The PDK used here is IHP SG13G2 with a modified .lib file: the timing, capacitance and power values were changed, while the .lef, .gds and wire RC files are unchanged. All results below are for the modified .lib, and differ from what the original PDK gives.

--- config.mk ---
export PLATFORM = ihp-sg13g2
export DESIGN_NAME = id_ex_operand_stage
export DESIGN_NICKNAME = d
export VERILOG_FILES = /design/src/rtl/id_ex_operand_stage.sv
export SDC_FILE = /design/constraint.sdc
export NUM_CORES = 1
export LEC_CHECK = 0
export BUFFER_PORTS_ARGS = -buffer_cell sg13g2_buf_2
export CAP_MARGIN = 15
export CORE_MARGIN = 22
export CORE_UTILIZATION = 52
export DETAILED_ROUTE_END_ITERATION = 16
export LIB_FILES = /design/modified/sg13g2_stdcell_typ_1p20V_25C.lib
export PLACE_DENSITY = 0.9
export SLEW_MARGIN = 10
export SYNTH_ARGS = -nofsm -noshare
export SYNTH_HDL_FRONTEND = slang
export SYNTH_SLANG_ARGS = --single-unit
--- constraint.sdc ---
create_clock -name clk -period 2 [get_ports clk]
set_input_delay 0.1 -clock clk [delete_from_list [all_inputs] [get_ports clk]]
set_output_delay 0.1 -clock clk [all_outputs]
set_load 0.05 [all_outputs]
--- src/rtl/id_ex_operand_stage.sv ---
// ID/EX operand stage: registers decoded fields from ID, forwards results
// from MEM/WB into the ALU operands, and detects load-use hazards.
module id_ex_operand_stage #(
  parameter int unsigned DATA_W = 32,
  parameter int unsigned REG_AW = 5
) (
  input  logic              clk,
  input  logic              rst,
  input  logic              flush,
  input  logic              id_valid,
  input  logic [REG_AW-1:0] id_rs_addr,
  input  logic [REG_AW-1:0] id_rt_addr,
  input  logic [REG_AW-1:0] id_rd_addr,
  input  logic              id_uses_rs,
  input  logic              id_uses_rt,
  input  logic [DATA_W-1:0] id_rs_data,
  input  logic [DATA_W-1:0] id_rt_data,
  input  logic [15:0]       id_imm,
  input  logic [4:0]        id_shamt,
  input  logic              id_srca_sel,
  input  logic [1:0]        id_srcb_sel,
  input  logic [3:0]        id_aluc,
  input  logic              id_reg_we,
  input  logic              id_mem_read,
  input  logic              id_mem_write,
  input  logic              mem_reg_we,
  input  logic              mem_is_load,
  input  logic [REG_AW-1:0] mem_rd_addr,
  input  logic [DATA_W-1:0] mem_result,
  input  logic              wb_reg_we,
  input  logic [REG_AW-1:0] wb_rd_addr,
  input  logic [DATA_W-1:0] wb_data,
  output logic              ex_valid,
  output logic [DATA_W-1:0] ex_a,
  output logic [DATA_W-1:0] ex_b,
  output logic [3:0]        ex_aluc,
  output logic [REG_AW-1:0] ex_rd_addr,
  output logic              ex_reg_we,
  output logic              ex_mem_read,
  output logic              ex_mem_write,
  output logic [DATA_W-1:0] ex_store_data,
  output logic              stall
);

  logic              valid_q, valid_d;
  logic              reg_we_q, reg_we_d;
  logic              mem_read_q, mem_read_d;
  logic              mem_write_q, mem_write_d;
  logic [3:0]        aluc_q, aluc_d;
  logic [REG_AW-1:0] rd_q, rd_d;
  logic [REG_AW-1:0] rs_addr_q, rs_addr_d;
  logic [REG_AW-1:0] rt_addr_q, rt_addr_d;
  logic [DATA_W-1:0] rs_data_q, rs_data_d;
  logic [DATA_W-1:0] rt_data_q, rt_data_d;
  logic [15:0]       imm_q, imm_d;
  logic [4:0]        shamt_q, shamt_d;
  logic              srca_sel_q, srca_sel_d;
  logic [1:0]        srcb_sel_q, srcb_sel_d;

  logic              raw;
  logic [DATA_W-1:0] fwd_rs, fwd_rt;

  // Youngest producer wins; MEM loads are excluded because the load-use
  // stall guarantees the value has reached WB before it is consumed.
  function automatic logic [DATA_W-1:0] fwd(input logic [REG_AW-1:0] addr,
                                            input logic [DATA_W-1:0] reg_val);
    if (addr == '0) begin
      return reg_val;
    end else if (mem_reg_we && !mem_is_load && (mem_rd_addr == addr)) begin
      return mem_result;
    end else if (wb_reg_we && (wb_rd_addr == addr)) begin
      return wb_data;
    end
    return reg_val;
  endfunction

  // Load in EX whose destination is read by the instruction in ID.
  always_comb begin
    raw = id_valid & valid_q & mem_read_q & reg_we_q & (rd_q != '0) &
          ((id_uses_rs & (id_rs_addr == rd_q)) | (id_uses_rt & (id_rt_addr == rd_q)));
    stall = raw & ~flush;
  end

  // Next state: bubble on flush or load-use, otherwise capture ID with WB bypass.
  always_comb begin
    valid_d     = id_valid;
    reg_we_d    = id_valid & id_reg_we;
    mem_read_d  = id_valid & id_mem_read;
    mem_write_d = id_valid & id_mem_write;
    aluc_d      = id_aluc;
    rd_d        = id_rd_addr;
    rs_addr_d   = id_rs_addr;
    rt_addr_d   = id_rt_addr;
    rs_data_d   = (wb_reg_we && (wb_rd_addr != '0) && (wb_rd_addr == id_rs_addr)) ?
                  wb_data : id_rs_data;
    rt_data_d   = (wb_reg_we && (wb_rd_addr != '0) && (wb_rd_addr == id_rt_addr)) ?
                  wb_data : id_rt_data;
    imm_d       = id_imm;
    shamt_d     = id_shamt;
    srca_sel_d  = id_srca_sel;
    srcb_sel_d  = id_srcb_sel;
    if (flush || raw) begin
      valid_d     = 1'b0;
      reg_we_d    = 1'b0;
      mem_read_d  = 1'b0;
      mem_write_d = 1'b0;
      aluc_d      = '0;
      rd_d        = '0;
      rs_addr_d   = '0;
      rt_addr_d   = '0;
      rs_data_d   = '0;
      rt_data_d   = '0;
      imm_d       = '0;
      shamt_d     = '0;
      srca_sel_d  = 1'b0;
      srcb_sel_d  = '0;
    end
  end

  // Pipeline register with synchronous reset.
  always_ff @(posedge clk) begin
    if (rst) begin
      valid_q     <= 1'b0;
      reg_we_q    <= 1'b0;
      mem_read_q  <= 1'b0;
      mem_write_q <= 1'b0;
      aluc_q      <= '0;
      rd_q        <= '0;
      rs_addr_q   <= '0;
      rt_addr_q   <= '0;
      rs_data_q   <= '0;
      rt_data_q   <= '0;
      imm_q       <= '0;
      shamt_q     <= '0;
      srca_sel_q  <= 1'b0;
      srcb_sel_q  <= '0;
    end else begin
      valid_q     <= valid_d;
      reg_we_q    <= reg_we_d;
      mem_read_q  <= mem_read_d;
      mem_write_q <= mem_write_d;
      aluc_q      <= aluc_d;
      rd_q        <= rd_d;
      rs_addr_q   <= rs_addr_d;
      rt_addr_q   <= rt_addr_d;
      rs_data_q   <= rs_data_d;
      rt_data_q   <= rt_data_d;
      imm_q       <= imm_d;
      shamt_q     <= shamt_d;
      srca_sel_q  <= srca_sel_d;
      srcb_sel_q  <= srcb_sel_d;
    end
  end

  // Forwarded operands and ALU source selection.
  always_comb begin
    fwd_rs = fwd(rs_addr_q, rs_data_q);
    fwd_rt = fwd(rt_addr_q, rt_data_q);
    ex_a   = srca_sel_q ? {{(DATA_W-5){1'b0}}, shamt_q} : fwd_rs;
    case (srcb_sel_q)
      2'd0:    ex_b = fwd_rt;
      2'd1:    ex_b = {{(DATA_W-16){imm_q[15]}}, imm_q};
      2'd2:    ex_b = {{(DATA_W-16){1'b0}}, imm_q};
      default: ex_b = '0;
    endcase
    ex_store_data = fwd_rt;
    ex_valid      = valid_q;
    ex_reg_we     = reg_we_q;
    ex_mem_read   = mem_read_q;
    ex_mem_write  = mem_write_q;
    ex_aluc       = aluc_q;
    ex_rd_addr    = rd_q;
  end

endmodule

--- ihp-sg13g2_excerpts/config.mk ---
# From ihp-sg13g2/config.mk (excerpt)
# The design's config.mk overrides what is set with ?=.
export DONT_USE_CELLS += \
sg13g2_lgcp_1 \
sg13g2_sighold \
sg13g2_slgcp_1 \
sg13g2_dfrbp_2
export MIN_ROUTING_LAYER    ?= Metal2
export MAX_ROUTING_LAYER    ?= Metal5
--- ihp-sg13g2_excerpts/tech.lef ---
# From ihp-sg13g2/lef/sg13g2_tech.lef (excerpt)
LAYER Metal1
  TYPE ROUTING ;
  DIRECTION HORIZONTAL ;
  PITCH 0.42 ;
  WIDTH 0.16 ;
END Metal1
LAYER Metal2
  TYPE ROUTING ;
  DIRECTION VERTICAL ;
  PITCH 0.48 ;
  WIDTH 0.20 ;
END Metal2
LAYER Metal3
  TYPE ROUTING ;
  DIRECTION HORIZONTAL ;
  PITCH 0.42 ;
  WIDTH 0.20 ;
END Metal3
LAYER Metal4
  TYPE ROUTING ;
  DIRECTION VERTICAL ;
  PITCH 0.48 ;
  WIDTH 0.20 ;
END Metal4
LAYER Metal5
  TYPE ROUTING ;
  DIRECTION HORIZONTAL ;
  PITCH 0.42 ;
  WIDTH 0.20 ;
END Metal5
# From ihp-sg13g2/lef/sg13g2_stdcell.lef (excerpt)
SITE CoreSite
  CLASS CORE ;
  SIZE 0.48 BY 3.78 ;
END CoreSite
--- ihp-sg13g2_excerpts/setRC.tcl ---
# From ihp-sg13g2/setRC.tcl (excerpt)
# Resistance in kohm and capacitance in pF, per um of wire. Final timing uses extracted values instead.
set_layer_rc -layer Metal2 -resistance 2.53519E-03 -capacitance 1.69121E-04
set_layer_rc -layer Metal3 -resistance 1.54329E-03 -capacitance 1.82832E-04
set_layer_rc -layer Metal4 -resistance 6.31424E-04 -capacitance 1.66454E-04
set_layer_rc -layer Metal5 -resistance 6.84051E-04 -capacitance 8.57431E-05
set_wire_rc -signal -resistance 2.07259E-03 -capacitance 1.73072E-04
set_wire_rc -clock -resistance 2.48603E-03 -capacitance 1.44812E-04
--- ihp-sg13g2_excerpts/modified/cells.lib ---
/* modified .lib (not the original values) */
/* An excerpt, not the whole library; the values are the modified ones that the flow read. It holds,
   for a selection of cell families, the type with the most instances after synthesis (run 1). Some
   cells of the worst setup path after layout (run 1) are included. Delay tables are given for some
   arcs of that path, cut to the rows and columns near its slews and loads. Of an arc's conditions,
   only those that set its delay on the path are kept. The other tables are samples, cut to their
   first index points. Everything else is left out. */
/* /design/modified/sg13g2_stdcell_typ_1p20V_25C.lib (modified) */
library (sg13g2_stdcell_typ_1p20V_25C) {
  delay_model : table_lookup;
  capacitive_load_unit (1,pf);
  leakage_power_unit : "1pW";
  time_unit : "1ns";
  voltage_unit : "1V";
  input_threshold_pct_fall : 50;
  input_threshold_pct_rise : 50;
  nom_voltage : 1.2;
  output_threshold_pct_fall : 50;
  output_threshold_pct_rise : 50;
  slew_lower_threshold_pct_fall : 20;
  slew_lower_threshold_pct_rise : 20;
  slew_upper_threshold_pct_fall : 80;
  slew_upper_threshold_pct_rise : 80;
  power_lut_template (POWER_7x7ds1) {
    variable_1 : input_transition_time;
    variable_2 : total_output_net_capacitance;
  }
  lu_table_template (TIMING_DELAY_7x7ds1) {
    variable_1 : input_net_transition;
    variable_2 : total_output_net_capacitance;
  }
  power_lut_template (passive_POWER_7x1ds1) {
    variable_1 : input_transition_time;
  }
  cell (sg13g2_a21oi_1) {
    area : 9.072;
    cell_leakage_power : 95.0159;
    pin (Y) {
      direction : "output";
      function : "!((A1*A2)+B1)";
      internal_power () {
        related_pin : "B1";
        rise_power (POWER_7x7ds1) {
          index_1 ("0.0186, 0.0966, 0.174");
          index_2 ("0.001, 0.0234");
          values ( \
            "0.00149925, 0.00179838", \
            "0.00145951, 0.00163201", \
            "0.00156246, 0.00158083" \
          );
        }
      }
    }
    pin (A1) {
      direction : "input";
      capacitance : 0.00235086;
    }
    pin (A2) {
      direction : "input";
      capacitance : 0.0023786;
    }
    pin (B1) {
      direction : "input";
      capacitance : 0.00224507;
    }
  }
  cell (sg13g2_a221oi_1) {
    area : 14.5152;
    pin (Y) {
      direction : "output";
      function : "!((A1*A2)+(B1*B2)+C1)";
      timing () {
        related_pin : "A2";
        timing_sense : negative_unate;
        timing_type : combinational;
        when : "(A1 * B1 * !B2 * !C1)";
        cell_rise (TIMING_DELAY_7x7ds1) {
          index_1 ("0.0186, 0.0966");
          index_2 ("0.001, 0.0234");
          values ( \
            "0.169628, 0.455139", \
            "0.21291, 0.500218" \
          );
        }
      }
    }
    pin (A1) {
      direction : "input";
      capacitance : 0.00231391;
    }
    pin (A2) {
      direction : "input";
      capacitance : 0.00234193;
    }
    pin (B1) {
      direction : "input";
      capacitance : 0.00228113;
    }
    pin (B2) {
      direction : "input";
      capacitance : 0.00235606;
    }
    pin (C1) {
      direction : "input";
      capacitance : 0.0022276;
    }
  }
  cell (sg13g2_and2_1) {
    area : 9.072;
    cell_leakage_power : 170.636;
    pin (X) {
      direction : "output";
      function : "(A*B)";
      timing () {
        related_pin : "A";
        timing_sense : positive_unate;
        timing_type : combinational;
        cell_rise (TIMING_DELAY_7x7ds1) {
          index_1 ("0.0186, 0.0966, 0.174");
          index_2 ("0.001, 0.0234, 0.039");
          values ( \
            "0.0868497, 0.176957, 0.234208", \
            "0.129018, 0.220401, 0.277552", \
            "0.15669, 0.249155, 0.306603" \
          );
        }
      }
    }
    pin (A) {
      direction : "input";
      capacitance : 0.00223745;
    }
    pin (B) {
      direction : "input";
      capacitance : 0.00223179;
    }
  }
  cell (sg13g2_buf_1) {
    area : 7.2576;
    cell_leakage_power : 97.079;
    pin (X) {
      direction : "output";
      function : "A";
      timing () {
        related_pin : "A";
        timing_sense : positive_unate;
        timing_type : combinational;
        cell_rise (TIMING_DELAY_7x7ds1) {
          index_1 ("0.174, 0.3294");
          index_2 ("0.001, 0.0234, 0.039");
          values ( \
            "0.120394, 0.198104, 0.248638", \
            "0.154173, 0.235137, 0.285576" \
          );
        }
      }
    }
    pin (A) {
      direction : "input";
      capacitance : 0.00181071;
    }
  }
  cell (sg13g2_dfrbpq_1) {
    area : 48.9888;
    cell_leakage_power : 755.564;
    pin (Q) {
      direction : "output";
      function : "IQ";
    }
    pin (CLK) {
      direction : "input";
      capacitance : 0.00276968;
      internal_power () {
        rise_power (passive_POWER_7x1ds1) {
          index_1 ("0.0186, 0.0966");
          values ( \
            "0.00762229, 0.00735574" \
          );
        }
      }
    }
    pin (D) {
      direction : "input";
      capacitance : 0.00141962;
    }
    pin (RESET_B) {
      direction : "input";
      capacitance : 0.00508666;
    }
    ff (IQ,IQN) {
      clear : "RESET_B'";
      clocked_on : "CLK";
      next_state : "D";
    }
  }
  cell (sg13g2_dfrbpq_2) {
    area : 50.8032;
    pin (Q) {
      direction : "output";
      function : "IQ";
      timing () {
        related_pin : "CLK";
        timing_sense : non_unate;
        timing_type : rising_edge;
        cell_fall (TIMING_DELAY_7x7ds1) {
          index_1 ("0.0186, 0.0966");
          index_2 ("0.001, 0.0468");
          values ( \
            "0.168464, 0.231461", \
            "0.206417, 0.269341" \
          );
        }
      }
    }
    pin (CLK) {
      direction : "input";
      capacitance : 0.00277906;
    }
    pin (D) {
      direction : "input";
      capacitance : 0.00142328;
    }
    pin (RESET_B) {
      direction : "input";
      capacitance : 0.00513072;
    }
    ff (IQ,IQN) {
      clear : "RESET_B'";
      clocked_on : "CLK";
      next_state : "D";
    }
  }
  cell (sg13g2_inv_1) {
    area : 5.4432;
    cell_leakage_power : 97.655;
    pin (Y) {
      direction : "output";
      function : "!(A)";
      timing () {
        related_pin : "A";
        timing_sense : negative_unate;
        timing_type : combinational;
        cell_rise (TIMING_DELAY_7x7ds1) {
          index_1 ("0.0186, 0.0966, 0.174");
          index_2 ("0.001, 0.0234, 0.039");
          values ( \
            "0.0232381, 0.0959335, 0.144795", \
            "0.0450117, 0.143938, 0.194746", \
            "0.055889, 0.181964, 0.238698" \
          );
        }
      }
    }
    pin (A) {
      direction : "input";
      capacitance : 0.00215059;
    }
  }
  cell (sg13g2_mux2_1) {
    area : 18.144;
    cell_leakage_power : 320.241;
    pin (X) {
      direction : "output";
      function : "(!S*A0)+(S*A1)";
      timing () {
        related_pin : "A0";
        timing_sense : positive_unate;
        timing_type : combinational;
        cell_rise (TIMING_DELAY_7x7ds1) {
          index_1 ("0.0186, 0.0966, 0.174");
          index_2 ("0.001, 0.0234, 0.039");
          values ( \
            "0.0972031, 0.184091, 0.238706", \
            "0.140898, 0.228195, 0.282929", \
            "0.170631, 0.259027, 0.313937" \
          );
        }
      }
      internal_power () {
        related_pin : "S";
        rise_power (POWER_7x7ds1) {
          index_1 ("0.0186, 0.0966");
          index_2 ("0.001, 0.0234, 0.039");
          values ( \
            "0.00862293, 0.0089845, 0.00901063", \
            "0.00853616, 0.00887939, 0.00893487" \
          );
        }
      }
    }
    pin (A0) {
      direction : "input";
      capacitance : 0.00272494;
    }
    pin (A1) {
      direction : "input";
      capacitance : 0.00282692;
    }
    pin (S) {
      direction : "input";
      capacitance : 0.0049493;
    }
  }
  cell (sg13g2_nand2_1) {
    area : 7.2576;
    cell_leakage_power : 86.9328;
    pin (Y) {
      direction : "output";
      function : "!(A*B)";
      timing () {
        related_pin : "A";
        timing_sense : negative_unate;
        timing_type : combinational;
        cell_rise (TIMING_DELAY_7x7ds1) {
          index_1 ("0.0186, 0.0966");
          index_2 ("0.001, 0.0234, 0.039");
          values ( \
            "0.0258985, 0.0990207, 0.148309", \
            "0.0498244, 0.147645, 0.198692" \
          );
        }
      }
    }
    pin (A) {
      direction : "input";
      capacitance : 0.00294365;
    }
    pin (B) {
      direction : "input";
      capacitance : 0.00303768;
    }
  }
  cell (sg13g2_nor2_1) {
    area : 7.2576;
    cell_leakage_power : 79.6066;
    pin (Y) {
      direction : "output";
      function : "!(A+B)";
    }
    pin (A) {
      direction : "input";
      capacitance : 0.00231092;
    }
    pin (B) {
      direction : "input";
      capacitance : 0.00221849;
    }
  }
  cell (sg13g2_nor4_2) {
    area : 21.7728;
    pin (Y) {
      direction : "output";
      function : "!(A+B+C+D)";
      timing () {
        related_pin : "C";
        timing_sense : negative_unate;
        timing_type : combinational;
        cell_rise (TIMING_DELAY_7x7ds1) {
          index_1 ("0.0966, 0.174, 0.3294");
          index_2 ("0.001, 0.0468");
          values ( \
            "0.164686, 0.561459", \
            "0.187444, 0.596191", \
            "0.220087, 0.666567" \
          );
        }
      }
    }
    pin (A) {
      direction : "input";
      capacitance : 0.00437675;
    }
    pin (B) {
      direction : "input";
      capacitance : 0.00434504;
    }
    pin (C) {
      direction : "input";
      capacitance : 0.00431077;
    }
    pin (D) {
      direction : "input";
      capacitance : 0.00420582;
    }
  }
  cell (sg13g2_o21ai_1) {
    area : 9.072;
    cell_leakage_power : 153.234;
    pin (Y) {
      direction : "output";
      function : "!((A1+A2)*B1)";
      timing () {
        related_pin : "A2";
        timing_sense : negative_unate;
        timing_type : combinational;
        cell_fall (TIMING_DELAY_7x7ds1) {
          index_1 ("0.0186, 0.0966");
          index_2 ("0.001, 0.0234");
          values ( \
            "0.0342105, 0.116296", \
            "0.0544321, 0.146805" \
          );
        }
      }
    }
    pin (A1) {
      direction : "input";
      capacitance : 0.00343898;
    }
    pin (A2) {
      direction : "input";
      capacitance : 0.00340741;
    }
    pin (B1) {
      direction : "input";
      capacitance : 0.00327382;
    }
  }
  cell (sg13g2_or2_1) {
    area : 9.072;
    cell_leakage_power : 148.215;
    pin (X) {
      direction : "output";
      function : "(A+B)";
      timing () {
        related_pin : "A";
        timing_sense : positive_unate;
        timing_type : combinational;
        cell_rise (TIMING_DELAY_7x7ds1) {
          index_1 ("0.0186, 0.0966");
          index_2 ("0.001, 0.0234");
          values ( \
            "0.057494, 0.124788", \
            "0.095401, 0.163229" \
          );
        }
      }
    }
    pin (A) {
      direction : "input";
      capacitance : 0.00281437;
    }
    pin (B) {
      direction : "input";
      capacitance : 0.00261872;
    }
  }
  cell (sg13g2_tiehi) {
    area : 7.2576;
    cell_leakage_power : 90.0025;
    pin (L_HI) {
      direction : "output";
      function : "1";
    }
  }
  cell (sg13g2_xnor2_1) {
    area : 14.5152;
    cell_leakage_power : 264.883;
    pin (Y) {
      direction : "output";
      function : "!(A^B)";
    }
    pin (A) {
      direction : "input";
      capacitance : 0.00539692;
    }
    pin (B) {
      direction : "input";
      capacitance : 0.00488478;
    }
  }
  cell (sg13g2_xor2_1) {
    area : 14.5152;
    pin (X) {
      direction : "output";
      function : "(A^B)";
      timing () {
        related_pin : "B";
        timing_sense : positive_unate;
        timing_type : combinational;
        when : "!A";
        cell_fall (TIMING_DELAY_7x7ds1) {
          index_1 ("0.0186, 0.0966");
          index_2 ("0.001, 0.0234");
          values ( \
            "0.102015, 0.178764", \
            "0.141344, 0.219913" \
          );
        }
      }
    }
    pin (A) {
      direction : "input";
      capacitance : 0.00551546;
    }
    pin (B) {
      direction : "input";
      capacitance : 0.00493019;
    }
  }
}
# results with the modified .lib
**Word level (Yosys, flattened, before mapping)**

Cells that the tools add are included.

- Equality and inequality tests: 10
- Multiplexer cells: 18
- Bitwise operators: 13
- Reductions and logical operators: 16

Operators by type and width:

| kind | number |
|---|---|
| 32-bit two-way mux | 11 |
| 32-bit case mux with 3 select lines | 1 |
| 5-bit == test | 8 |
| 1-bit AND | 11 |
| 5-bit logical NOT | 2 |
| 5-bit nonzero test | 2 |
| 1-bit logical AND | 8 |
| 1-bit two-way mux | 6 |
| 2-bit by 1-bit == test with 1-bit output (second input constant) | 1 |
| 2-bit == test (second input constant) | 1 |
| 2-bit logical NOT | 1 |
| 2-bit OR reduction | 1 |
| 1-bit logical NOT | 1 |
| 1-bit logical OR | 1 |
| 1-bit inverter | 1 |
| 1-bit bitwise OR | 1 |

- Register bits after elaboration: 111
- Bits of input ports: 193
- Output and inout port bits: 110
- Logic and storage cells: 71

**Depth between registers and ports, before layout**

Gate-level depths: netlist (run 1).

- Depth after elaboration: 7
- Mapped depth: 10
- Gate-level depth less buffers: 6

**Least setup slack after synthesis (run 1)**

Ideal clock, no wire load.

- Kind: register to output
- Start: register rs_addr_q[0]
- End: output port ex_a[26]
- Arrival: 1899 ps
- Required time: 1900 ps
- Setup slack: 1 ps
- Stages on the path, launching flop included: 9
- Buffers on the path: 2
- Cells stage by stage: dfrbpq_1 > xnor2_1 > nand4_1 > nor3_1 > buf_1 > buf_1 > mux2_1 > nor2_1 > nor3_1

- Longest elaborated chain between the ends: 7
- Elaborated cells between the ends (all ways): 12
- Classes of those cells: 2 x eq/ne; 7 x mux; 3 x reduce/logical

RTL lines:

| item | line | RTL |
|---|---|---|
| start: declaration | 51 | `logic [REG_AW-1:0] rs_addr_q, rs_addr_d;` |
| start signal: assignment | 144 | `rs_addr_q <= rs_addr_d;` |
| 5-bit == test | 71 | `end else if (wb_reg_we && (wb_rd_addr == addr)) begin` |
| 1-bit logical AND | 71 |  |
| 1-bit two-way mux | 71 |  |
| 1-bit two-way mux | 69 | `end else if (mem_reg_we && !mem_is_load && (mem_rd_addr == addr)) begin` |
| 1-bit two-way mux | 67 | `if (addr == '0) begin` |
| 32-bit two-way mux (*) | 74 | `return reg_val;` |
| 32-bit two-way mux (*) | 159 | `ex_a = srca_sel_q ? {{(DATA_W-5){1'b0}}, shamt_q} : fwd_rs;` |
| end: declaration | 34 | `output logic [DATA_W-1:0] ex_a,` |

Every way passes the cells marked *; elsewhere a longest branch is shown, timed or not.

**Worst setup path after layout (run 1)**

- Start: register rt_addr_q[0]
- End: output port ex_b[10]

- Longest elaborated chain between the ends: 7
- Elaborated cells between the ends (all ways): 12
- Classes of those cells: 2 x eq/ne; 7 x mux; 3 x reduce/logical

RTL lines:

| item | line | RTL |
|---|---|---|
| start: declaration | 52 | `logic [REG_AW-1:0] rt_addr_q, rt_addr_d;` |
| start signal: assignment | 145 | `rt_addr_q <= rt_addr_d;` |
| 5-bit == test | 71 |  |
| 1-bit logical AND | 71 |  |
| 1-bit two-way mux | 71 |  |
| 1-bit two-way mux | 69 |  |
| 1-bit two-way mux | 67 |  |
| 32-bit two-way mux (*) | 74 |  |
| 32-bit case mux with 3 select lines (*) | 160 | `case (srcb_sel_q)` |
| end: declaration | 35 | `output logic [DATA_W-1:0] ex_b,` |

Marked as above.

**The excerpt's cells in the synthesized netlist (run 1)**

Instances and area:

| cell | number | area (um^2) |
|---|---|---|
| dfrbpq_1 | 111 | 5437.8 |
| nor2_1 | 72 | 522.5 |
| a21oi_1 | 71 | 644.1 |
| and2_1 | 71 | 644.1 |
| buf_1 | 69 | 500.8 |
| inv_1 | 59 | 321.1 |
| nand2_1 | 54 | 391.9 |
| o21ai_1 | 51 | 462.7 |
| mux2_1 | 43 | 780.2 |
| xnor2_1 | 21 | 304.8 |
| a221oi_1 | 18 | 261.3 |
| xor2_1 | 18 | 261.3 |
| or2_1 | 3 | 27.2 |
| nor4_2 | 2 | 43.5 |
| tiehi | 1 | 7.3 |
| types not in the excerpt (16) | 263 | 2627.6 |
| all cells | 927 | 13238.2 |

**Worst setup path after layout (run 1), arc by arc**

Loads are pin plus wire capacitance. Wire resistance can move a delay away from a plain table lookup.

- Kind: register to output
- Clock arrival at the launching flip-flop: 0.3246 ns

Arcs:

| cell | pins | edge in and out | wire delay to the input (ns) | input transition (ns) | fanout | load capacitance (pF) | cell delay (ns) | output arrival (ns) |
|---|---|---|---|---|---|---|---|---|
| dfrbpq_2 | CLK->Q | rise->fall | 0.0000 | 0.0349 | 3 | 0.0205 | 0.2031 | 0.5277 |
| xor2_1 | B->X | fall->fall | 0.0004 | 0.0445 | 1 | 0.0171 | 0.1706 | 0.6987 |
| nor4_2 | C->Y | fall->rise | 0.0005 | 0.1481 | 2 | 0.0123 | 0.2799 | 0.9790 |
| buf_1 | A->X | rise->rise | 0.0002 | 0.2409 | 2 | 0.0138 | 0.1799 | 1.1591 |
| a22oi_1 | A1->Y | rise->fall | 0.0003 | 0.0795 | 2 | 0.0165 | 0.2010 | 1.3605 |
| buf_2 | A->X | fall->fall | 0.0004 | 0.2039 | 2 | 0.0134 | 0.1686 | 1.5295 |
| buf_8 | A->X | fall->fall | 0.0001 | 0.0452 | 5 | 0.0473 | 0.1066 | 1.6363 |
| buf_16 | A->X | fall->fall | 0.0007 | 0.0379 | 2 | 0.0264 | 0.0891 | 1.7261 |
| buf_16 | A->X | fall->fall | 0.0004 | 0.0249 | 3 | 0.0220 | 0.0810 | 1.8075 |
| a221oi_1 | A2->Y | fall->rise | 0.0006 | 0.0235 | 2 | 0.0118 | 0.3097 | 2.1179 |
| buf_1 | A->X | rise->rise | 0.0002 | 0.2976 | 1 | 0.0074 | 0.1702 | 2.2882 |
| o21ai_1 | A2->Y | rise->fall | 0.0001 | 0.0553 | 1 | 0.0105 | 0.0806 | 2.3689 |
| buf_8 | A->X | fall->fall | 0.0002 | 0.0919 | 1 | 0.0572 | 0.1363 | 2.5054 |

- Arrival: 2.5068 ns
- Required time: 1.9000 ns
- Setup slack: -0.6068 ns

# results with the modified .lib
==> flow_summary.toml, run 1 <==
[min_path]
hold_path_class = "input port to register"

[sta]
rsz0062_at_grt = "yes"
setup_viol = 107
slew_headroom_pct = 81.81
fin_crit_ns = 2.607
period_share_pct = 130.3
worstMarginPinSlew_ns = 0.4561
fin_skew_ns = 0.01234
drv_fanout = 1
finalMaxSlewViolations = 0
max_freq_mhz = 383.6
worst_slack_ns = -0.6068
fin_hold_ws_ns = 0.01065
final_hold_viol_count = 0

[pwr]
power_frac_seq_pct = 42.0
clock_power_share_pct = 33.7
internal_power_mw = 3.732
pwr-share-comb_pct = 24.3
p_sw_mw = 1.453
power.leakage_nw = 545.5
max-vdd-ir-drop_mv = 4.938
powerDensity_nw_per_um2 = 225.5
swShare_pct = 28.01

[die]
core_area_um2 = 25300
boundaryPins = 303
num_rows = 42
start_util_pct = 52.33
dieWidth_um = 203.6
die_h_um = 203.6
tap_cells = 0
dieArea_um2 = 41440

[logic_synthesis]
synthSimpleGateAreaFrac_pct = 26.10
synthXorXnorAreaFrac_pct = 4.276
synth_area_um2 = 13240
ys_top_cells_by_area = "dfrbpq_1 (41%), mux2_1 (5.9%), a21oi_1 (4.9%), and2_1 (4.9%), nor2b_1 (4.3%)"
synth_mux_area_share_pct = 5.893
synth_cells = 927
synth_compound_area_share_pct = 14.12
ys_ff_latch = 111
synthDominantCellAreaShare_pct = 41.08
synth.avg_cell_area_um2 = 14.28
ys_seq_area_share_pct = 41.08
synth.most_common_cell = "dfrbpq_1"
ys_types = 31
yosysTopAreaCell = "dfrbpq_1"
ys_top_cells_by_count = "dfrbpq_1 (111), nor2_1 (72), a21oi_1 (71), and2_1 (71), buf_1 (69)"
ys.flop_type = "dfrbpq_1"
synth_comb_area_leader = "simple AND/OR/NAND/NOR gates"
ys_warn_count = 1

[layout]
antenna_cells_inserted = 0
nNetsFinal = 1754
n_fill_cell = 462
final_util_pct = 90.90
stdcell_area_um2 = 23000
drive_above_1_share_pct = 35.13
areaGrowthSynthToFinish_pct = 73.70

[grt]
grt_max_degree = 17
grt_pass1_vias = 9403
groute.usage.overall_pct = 17.44
grt_antenna_before_repair = 0
grt_overflow = 0
grt_first_pass_wirelength_mm = 79.13

[clocking]
cts_buffers = 17
cts_tree = "built"
clock_latency_ns = 0.34
cts_buffer_depth = 2
path_clk_slew_ns = 0.04
cts.sinks = 111
ctsRootBufferMaster = "buf_8"
cts_max_level = 4

[placed_design]
dpl-instance-area_um2 = 16940
dp_hpwl_mm = 33.68
numPortBuffers = 302
pre_cts_slack_ns = -0.1321
gp_congestion = 0.6098

[detailed_routing]
vias_per_cell = 6.994
drc = 0
wl_mm = 66.47
ant_nets = 0
metal2Wirelength_mm = 28.29
num_vias = 10910
drt_iter0_drc = 1472
wl_per_cell_um = 42.61
drt_first_pass_iters = 5
wl_metal4_mm = 14.24
wl_metal3_mm = 23.45
routed.top_layer = "Metal5"

[outcome]
violations = "max-fanout violations, negative setup slack"
status = "finished, violations left"

[critical_path]
critPathKind = "register to primary output"
start_kind = "register"
critPathMaxFanout = 5
end_kind = "primary output"
required_ns = 1.90
arrival_ns = 2.51

[run]
maxCapViolCount = 0
cells by family (layout without fill, tap and decap cells):
group | count (synthesis) | count (layout)
other cells | 1 | 111
compound gates | 185 | 185
mux | 43 | 43
xor+xnor | 39 | 39
flops | 111 | 111
simple gates | 393 | 393
buf+inv | 155 | 678
what timing repair did:
action / 4_1_cts / 5_1_grt
hold buffers: 70 / 2
gates resized for setup: 346 / 173
pin swaps: 76 / 88
endpoints found under the hold margin: 66 / 2
endpoints found under the setup margin: 96 / 144
setup buffers: 56 / 74
power by group through the flow:
stage | Sequential (mW) | Clock (mW) | Combinational, mW
6_report | 2.18 | 1.75 | 1.26
5_1_grt | 2.18 | 1.80 | 1.30
4_1_cts | 2.16 | 1.66 | 1.02
3_5_place_dp | 2.18 | 0 | 0.780
3_3_place_gp | 2.18 | 0 | 0.762
2_1_floorplan | 2.19 | 0 | 0.461
through the flow:
step	power (mW)	TNS, ns	instances
floorplan	2.650	0	1037
CTS	4.844	-12.35	1509
global route	5.283	-46.49	1560
detailed placement	2.964	-1.789	1372
global placement	2.942	-0.03026	1372
finish	5.186	-39.26	1560
metal layers:
metal | vias to the layer above | track usage (%)
Metal5 | - | 0
Metal4 | 93 | 5.699
Metal3 | 1449 | 22.52
Metal2 | 5064 | 44.87
Metal1 | 4305 | -
registers in the layout (all words and copies together), names as in the netlist:
register	cells
ex_aluc	4
ex_mem_read	1
ex_mem_write	1
ex_rd_addr	5
ex_reg_we	1
ex_valid	1
imm_q	16
rs_addr_q	5
rs_data_q	32
rt_addr_q	5
rt_data_q	32
shamt_q	5
srca_sel_q	1
srcb_sel_q	2
layout make-up:
cell class	count	area, um2	share of cell area (%)
sequential	111	5450	23.70
tie	111	805.6	3.503
timing repair buffer	601	8450	36.74
clock buffer	18	763.9	3.322
multi-input combinational	660	7140	31.05
inverter	59	388.3	1.688
worst max-delay path: stages, from the launching register on:
cell	delay [ns]
dfrbpq_2	0.20
xor2_1	0.17
nor4_2	0.28
buf_1	0.18
a22oi_1	0.20
buf_2	0.17
buf_8	0.11
buf_16	0.09
buf_16	0.08
a221oi_1	0.31
buf_1	0.17
o21ai_1	0.08
buf_8	0.14
cell usage in the layout, fill, tap and decap left out, drive strengths merged, types with 43 or more instances in the layout:
cell type / Yosys / routed
dlygate4sd3: 0 / 72
nand2: 54 / 54
dfrbpq: 111 / 111
mux2: 43 / 43
nor2b: 64 / 64
tiehi: 1 / 111
o21ai: 51 / 51
and2: 71 / 71
nor2: 72 / 72
buf: 96 / 547
nor3: 46 / 46
inv: 59 / 59
a21oi: 72 / 72
nand2b: 50 / 50
final timing paths:
path / startpoint / endpoint / slack (ns) / depth (start not counted)
max: rt_addr_q[0]$_SDFF_PP0_ / ex_b[10] / -0.61 / 12
min: id_rt_data[26] / rt_data_q[26]$_SDFF_PP0_ / 0.01 / 3
max reg2reg: ex_rd_addr[1]$_SDFF_PP0_ / rs_data_q[15]$_SDFF_PP0_ / 0.08 / 9
min reg2reg: ex_valid$_SDFF_PP0_ / ex_rd_addr[3]$_SDFF_PP0_ / 0.77 / 5
Note: power is estimated with default switching activity, not from simulation.
==> run 2, diff against run 1 <==
--- a/config.mk
+++ b/config.mk
@@ -7,7 +7,8 @@
 export LEC_CHECK = 0
 export BUFFER_PORTS_ARGS = -buffer_cell sg13g2_buf_2
 export CAP_MARGIN = 15
-export CORE_MARGIN = 22
+export CORE_ASPECT_RATIO = 1.5
+export CORE_MARGIN = 20
 export CORE_UTILIZATION = 52
 export DETAILED_ROUTE_END_ITERATION = 16
 export LIB_FILES = /design/modified/sg13g2_stdcell_typ_1p20V_25C.lib
# results with the modified .lib
==> run 2 against run 1 <==
- the run still ends with max-fanout violations, negative setup slack unresolved
- sequential power hardly changed
- maximum frequency is 0.34% higher
- setup slack better by 0.0088 ns
- largest cell class unchanged
==> flow_summary.toml, run 2 (same netlist as run 1, synthesis figures left out) <==
[min_path]
worstHoldStart = "id_rt_data[30]"
holdPathEnd = "rt_data_q[30]$_SDFF_PP0_"
hold_path_class = "input port to register"
hold_depth = 3

[sta]
worstMarginPinSlew_ns = 0.3365
fin_skew_ns = 0.005681
fin_hold_ws_ns = 0.01644
max_freq_mhz = 384.9
setup_viol = 110
drv_fanout = 1
rsz0062_at_grt = "yes"
finalSetupTns_ns = -31.80
finalMaxSlewViolations = 0
worst_slack_ns = -0.5980
slew_headroom_pct = 86.58
period_share_pct = 129.9
final_hold_viol_count = 0
fin_crit_ns = 2.598

[layout]
layout_commonest_cell = "buf_2"
fin_cells = 1525
stdcell_area_um2 = 22530
final_util_pct = 91.64
n_fill_cell = 504
antenna_cells_inserted = 0
final_cell_mix = "buf_2 (251), buf_8 (123), tiehi (111), dfrbpq_1 (102), buf_1 (92)"
drive_above_1_share_pct = 34.95
seq_area_um2 = 5454
multi_input_area_um2 = 7154
areaGrowthSynthToFinish_pct = 70.17
nNetsFinal = 1719
reg_top3 = "rs_data_q (32), rt_data_q (32), imm_q (16)"

[die]
die_h_um = 235.4
dieArea_um2 = 40090
num_rows = 50
core_area_um2 = 24590
dieWidth_um = 170.3
start_util_pct = 53.85
tap_cells = 0
boundaryPins = 303

[critical_path]
rr_worst_depth = 8
rrSetupSlack_ns = -0.05
critPathMaxFanout = 7
r2r_end = "rs_addr_q[1]$_SDFF_PP0_"
arrival_ns = 2.50
start_kind = "register"
critPathKind = "register to primary output"
required_ns = 1.90
rr_startpoint = "ex_rd_addr[3]$_SDFF_PP0_"
end_kind = "primary output"

[grt]
grt_max_degree = 17
grt_overflow = 0
grt_pass1_vias = 9528
grt_antenna_before_repair = 0
grt_first_pass_wirelength_mm = 80.98
groute.usage.overall_pct = 18.98

[detailed_routing]
drt_first_pass_iters = 5
vias_per_cell = 7.142
drc = 0
ant_nets = 0
num_vias = 10890
wl_per_cell_um = 43.17
drt_iter0_drc = 1526
wl_mm = 65.84

[pwr]
power.leakage_nw = 489.0
powerDensity_nw_per_um2 = 228.7
clock_power_share_pct = 33.9
internal_power_mw = 3.699
power_frac_seq_pct = 42.2
swShare_pct = 28.18
max-vdd-ir-drop_mv = 5.554
p_sw_mw = 1.451
pwr-share-comb_pct = 23.9

[clocking]
clock_latency_ns = 0.32
path_clk_slew_ns = 0.04
ctsRootBufferMaster = "buf_8"
cts_buffers = 17
cts_buffer_depth = 2
cts_tree = "built"
cts.sinks = 111
cts_max_level = 4

[placed_design]
dpl-instance-area_um2 = 16940
dp.cells = 1371
gp_congestion = 0.6224
numPortBuffers = 302
dp_hpwl_mm = 33.42

[run]
maxCapViolCount = 0

[outcome]
status = "finished, violations left"
violations = "max-fanout violations, negative setup slack"
## run 2: cell types whose count changed in the layout (fill, tap and decap cells not counted), sizes merged
cell / previous run / this run
buf: 547 / 512
## run 2: worst max-delay path: stages (launching register included)
cell,delay [ns]
dfrbpq_2,0.22
nor4_2,0.08
buf_2,0.12
a221oi_1,0.30
a22oi_1,0.28
buf_2,0.16
buf_8,0.11
buf_1,0.11
a221oi_1,0.31
buf_2,0.23
o21ai_1,0.11
buf_8,0.15
## run 2: routing by layer
metal	routed length, um	track usage [%]	part of all wire [%]
Metal3	24190	24.75	37
Metal4	13260	5.057	20
Metal2	27790	49.61	42
Metal5	590	0.04451	0.90
## run 2: how the worst max path moves through the flow
stage                                       start        to  cells past startpoint
after global routing      rt_addr_q[1]$_SDFF_PP0_   ex_b[5]                     11
after floorplan           rs_addr_q[0]$_SDFF_PP0_  ex_a[26]                      8
after global placement    rt_addr_q[2]$_SDFF_PP0_  ex_b[15]                      7
after CTS                 rt_addr_q[0]$_SDFF_PP0_  ex_b[12]                     10
after detailed placement  rt_addr_q[1]$_SDFF_PP0_  ex_b[15]                      6
final                     rt_addr_q[1]$_SDFF_PP0_   ex_b[4]                     11
## run 2: what timing repair did
item | 4_1_cts | 5_1_grt
resized for setup | 366 | 97
endpoints found under the setup margin | 96 | 172
endpoints found under the hold margin | 64 | 1
setup buffers | 49 | 29
pin swaps | 116 | 69
hold buffers | 71 | 1
## run 2: cell type report
cell class | instances | share of cell area (%)
tie cells | 111 | 3.576
clock buffers | 18 | 3.391
repair buffers | 566 | 35.40
flip-flops and latches | 111 | 24.21
inverters | 59 | 1.675
multi-input cells | 660 | 31.75
## run 2: through the flow
step	total power, mW	setup slack [ns]
floorplan	2.650	0.0006233
detailed placement	2.966	-0.2311
global placement	2.946	-0.1551
global route	5.242	-0.6478
finish	5.151	-0.5980
CTS	4.869	-0.1869
## run 2: power by group through the flow
stage / clock, mW / sequential (mW) / combinational, mW
2_1_floorplan: 0 / 2.19 / 0.461
3_3_place_gp: 0 / 2.18 / 0.765
3_5_place_dp: 0 / 2.18 / 0.783
4_1_cts: 1.67 / 2.16 / 1.04
5_1_grt: 1.79 / 2.18 / 1.27
6_report: 1.74 / 2.17 / 1.23
==> run 3, diff against run 2 <==
--- a/config.mk
+++ b/config.mk
@@ -10,7 +10,9 @@
 export CORE_ASPECT_RATIO = 1.5
 export CORE_MARGIN = 20
 export CORE_UTILIZATION = 52
+export CTS_CLUSTER_DIAMETER = 200
 export DETAILED_ROUTE_END_ITERATION = 16
+export HOLD_SLACK_MARGIN = 0.05
 export LIB_FILES = /design/modified/sg13g2_stdcell_typ_1p20V_25C.lib
 export PLACE_DENSITY = 0.9
 export SLEW_MARGIN = 10
==> constraint.sdc (replaced) <==
create_clock -name clk -period 2 [get_ports clk]
set_input_delay 0.1 -clock clk [delete_from_list [all_inputs] [get_ports clk]]
set_output_delay 0.1 -clock clk [all_outputs]
set_load 0.005 [all_outputs]
# results with the modified .lib
==> run 3 against run 2 <==
- global-route usage fell by 1.5 points
- cell count rose by 1.6%
- the flow still finishes with violations (max-fanout violations, negative setup slack)
- die area did not move
- sequential share of layout area rose by 1.9 points
- critical endpoint is now ex_b[0]
- non-clock buffer count rose by 25
- total power fell by 7.0%
- count of clock-buffer cells in the layout did not move
- largest cell class is now multi-input combinational cells
- routed wire length fell by 9.0%
==> flow_summary.toml, run 3 (same netlist as run 1, synthesis figures left out) <==
[min_path]
hold_depth = 3
holdPathEnd = "rt_data_q[12]$_SDFF_PP0_"
hold_path_class = "input port to register"
worstHoldStart = "wb_data[12]"

[detailed_routing]
wl_per_cell_um = 38.67
drt_first_pass_iters = 5
num_vias = 10660
ant_nets = 0
drc = 0
drt_iter0_drc = 1361
vias_per_cell = 6.880
wl_mm = 59.93

[layout]
multi_input_area_um2 = 6931
areaGrowthSynthToFinish_pct = 57.57
reg_top3 = "rs_data_q (32), rt_data_q (32), imm_q (16)"
final_util_pct = 84.86
final_cell_mix = "buf_2 (347), tiehi (111), dfrbpq_1 (109), dlygate4sd3_1 (108), buf_1 (95)"
layout_commonest_cell = "buf_2"
drive_above_1_share_pct = 30.39
seq_area_um2 = 5441
antenna_cells_inserted = 0
nNetsFinal = 1744
n_fill_cell = 715

[sta]
fin_skew_ns = 0.006682
setup_viol = 129
finalSetupTns_ns = -26.96
max_freq_mhz = 406.7
finalMaxSlewViolations = 0
worst_slack_ns = -0.4589
fin_crit_ns = 2.459
period_share_pct = 122.9
drv_fanout = 1
fin_hold_ws_ns = 0.06386
final_hold_viol_count = 0
rsz0062_at_grt = "yes"
slew_headroom_pct = 81.12
worstMarginPinSlew_ns = 0.4735

[grt]
grt_first_pass_wirelength_mm = 75.95
grt_overflow = 0
groute.usage.overall_pct = 17.48
grt_pass1_vias = 9425
grt_max_degree = 17
grt_antenna_before_repair = 0

[clocking]
cts_buffers = 17
ctsRootBufferMaster = "buf_8"
clock_latency_ns = 0.32
cts_buffer_depth = 2
cts_tree = "built"
cts_max_level = 4
path_clk_slew_ns = 0.04
cts.sinks = 111

[die]
core_area_um2 = 24590
dieArea_um2 = 40090
dieWidth_um = 170.3
tap_cells = 0
die_h_um = 235.4
num_rows = 50
boundaryPins = 303
start_util_pct = 53.85

[critical_path]
required_ns = 1.90
critPathKind = "register to primary output"
arrival_ns = 2.36
critPathMaxFanout = 6
rr_startpoint = "ex_rd_addr[2]$_SDFF_PP0_"
end_kind = "primary output"
rr_worst_depth = 9
r2r_end = "rt_addr_q[3]$_SDFF_PP0_"
start_kind = "register"
rrSetupSlack_ns = -0.01

[placed_design]
pre_cts_slack_ns = -0.04971
gp_congestion = 0.6174
dp_hpwl_mm = 33.24
numPortBuffers = 302

[pwr]
power_mw = 4.789
powerDensity_nw_per_um2 = 229.5
clock_power_share_pct = 35.8
p_sw_mw = 1.187
pwr-share-comb_pct = 18.9
power.leakage_nw = 574.5
swShare_pct = 24.79
max-vdd-ir-drop_mv = 7.222
power_frac_seq_pct = 45.3
internal_power_mw = 3.601

[outcome]
violations = "max-fanout violations, negative setup slack"
status = "finished, violations left"

[run]
maxCapViolCount = 0
==> run 3: cell types whose count changed in the layout (fill, tap and decap cells not counted), moves of 7 or more <==
cell / before / now
buf_8: 123 / 25
buf_2: 251 / 347
dlygate4sd3_1: 72 / 108
nor3_1: 9 / 28
nor3_2: 37 / 18
buf_16: 34 / 21
nor2_1: 47 / 56
nor2_2: 25 / 16
nor2b_1: 52 / 61
nor2b_2: 12 / 3
dfrbpq_1: 102 / 109
dfrbpq_2: 9 / 2
==> run 3: how the worst max path moves through the flow <==
stage                       startpoint        to  slack, ns
2_1_floorplan  rt_addr_q[4]$_SDFF_PP0_  ex_b[10]       0.43
3_3_place_gp   rt_addr_q[3]$_SDFF_PP0_  ex_b[15]       0.03
3_5_place_dp   rt_addr_q[3]$_SDFF_PP0_   ex_b[0]      -0.05
4_1_cts        rt_addr_q[1]$_SDFF_PP0_  ex_b[16]      -0.17
5_1_grt        rt_addr_q[1]$_SDFF_PP0_  ex_b[16]      -0.59
6_report       rt_addr_q[4]$_SDFF_PP0_   ex_b[0]      -0.46
==> run 3: layout make-up <==
type	count	area share (%)
Clock buffer	18	3.661
Inverter	59	1.687
Multi-Input combinational cell	660	33.22
Sequential cell	111	26.08
Tie cell	111	3.862
Timing Repair Buffer	591	31.48
==> run 3: critical path, stage by stage, from the launching register on <==
cell and delay, ns:
dfrbpq_1 0.24, xor2_1 0.17, nor4_2 0.32, a22oi_1 0.25
buf_1 0.14, buf_8 0.11, buf_16 0.09, a221oi_1 0.29
buf_2 0.21, o21ai_1 0.09, buf_2 0.12
==> run 3: stage by stage <==
step,cells,cell area (um2)
floorplan,1037,14040
global placement,1372,16930
detailed placement,1372,16930
CTS,1529,20210
global route,1550,20860
finish,1550,20860
==> run 3: power by group through the flow <==
stage                     clock (mW)  sequential, mW  combinational, mW
after detailed placement           0            2.18              0.598
after CTS                       1.66            2.16              0.744
after global routing            1.78            2.17              0.949
after global placement             0            2.18              0.582
final                           1.71            2.17              0.904
after floorplan                    0            2.17              0.297
==> run 3: repair_timing <==
item                                    CTS  global route
hold buffers                            105             3
endpoints found under the hold margin    88             3
endpoints found under the setup margin   96           165
setup buffers                            34            24
resized for setup                        95            91
pin swaps                                53            50
==> run 3: metal layers <==
| metal | vias to the layer above | global-route usage, % | wire length (um) | share of wire, % |
|---|---|---|---|---|
| Metal5 | - | 0.08902 | 569 | 0.95 |
| Metal1 | 4291 | - | - | - |
| Metal3 | 1322 | 23.23 | 22220 | 37 |
| Metal2 | 4982 | 45.17 | 25520 | 43 |
| Metal4 | 69 | 4.534 | 11620 | 19 |
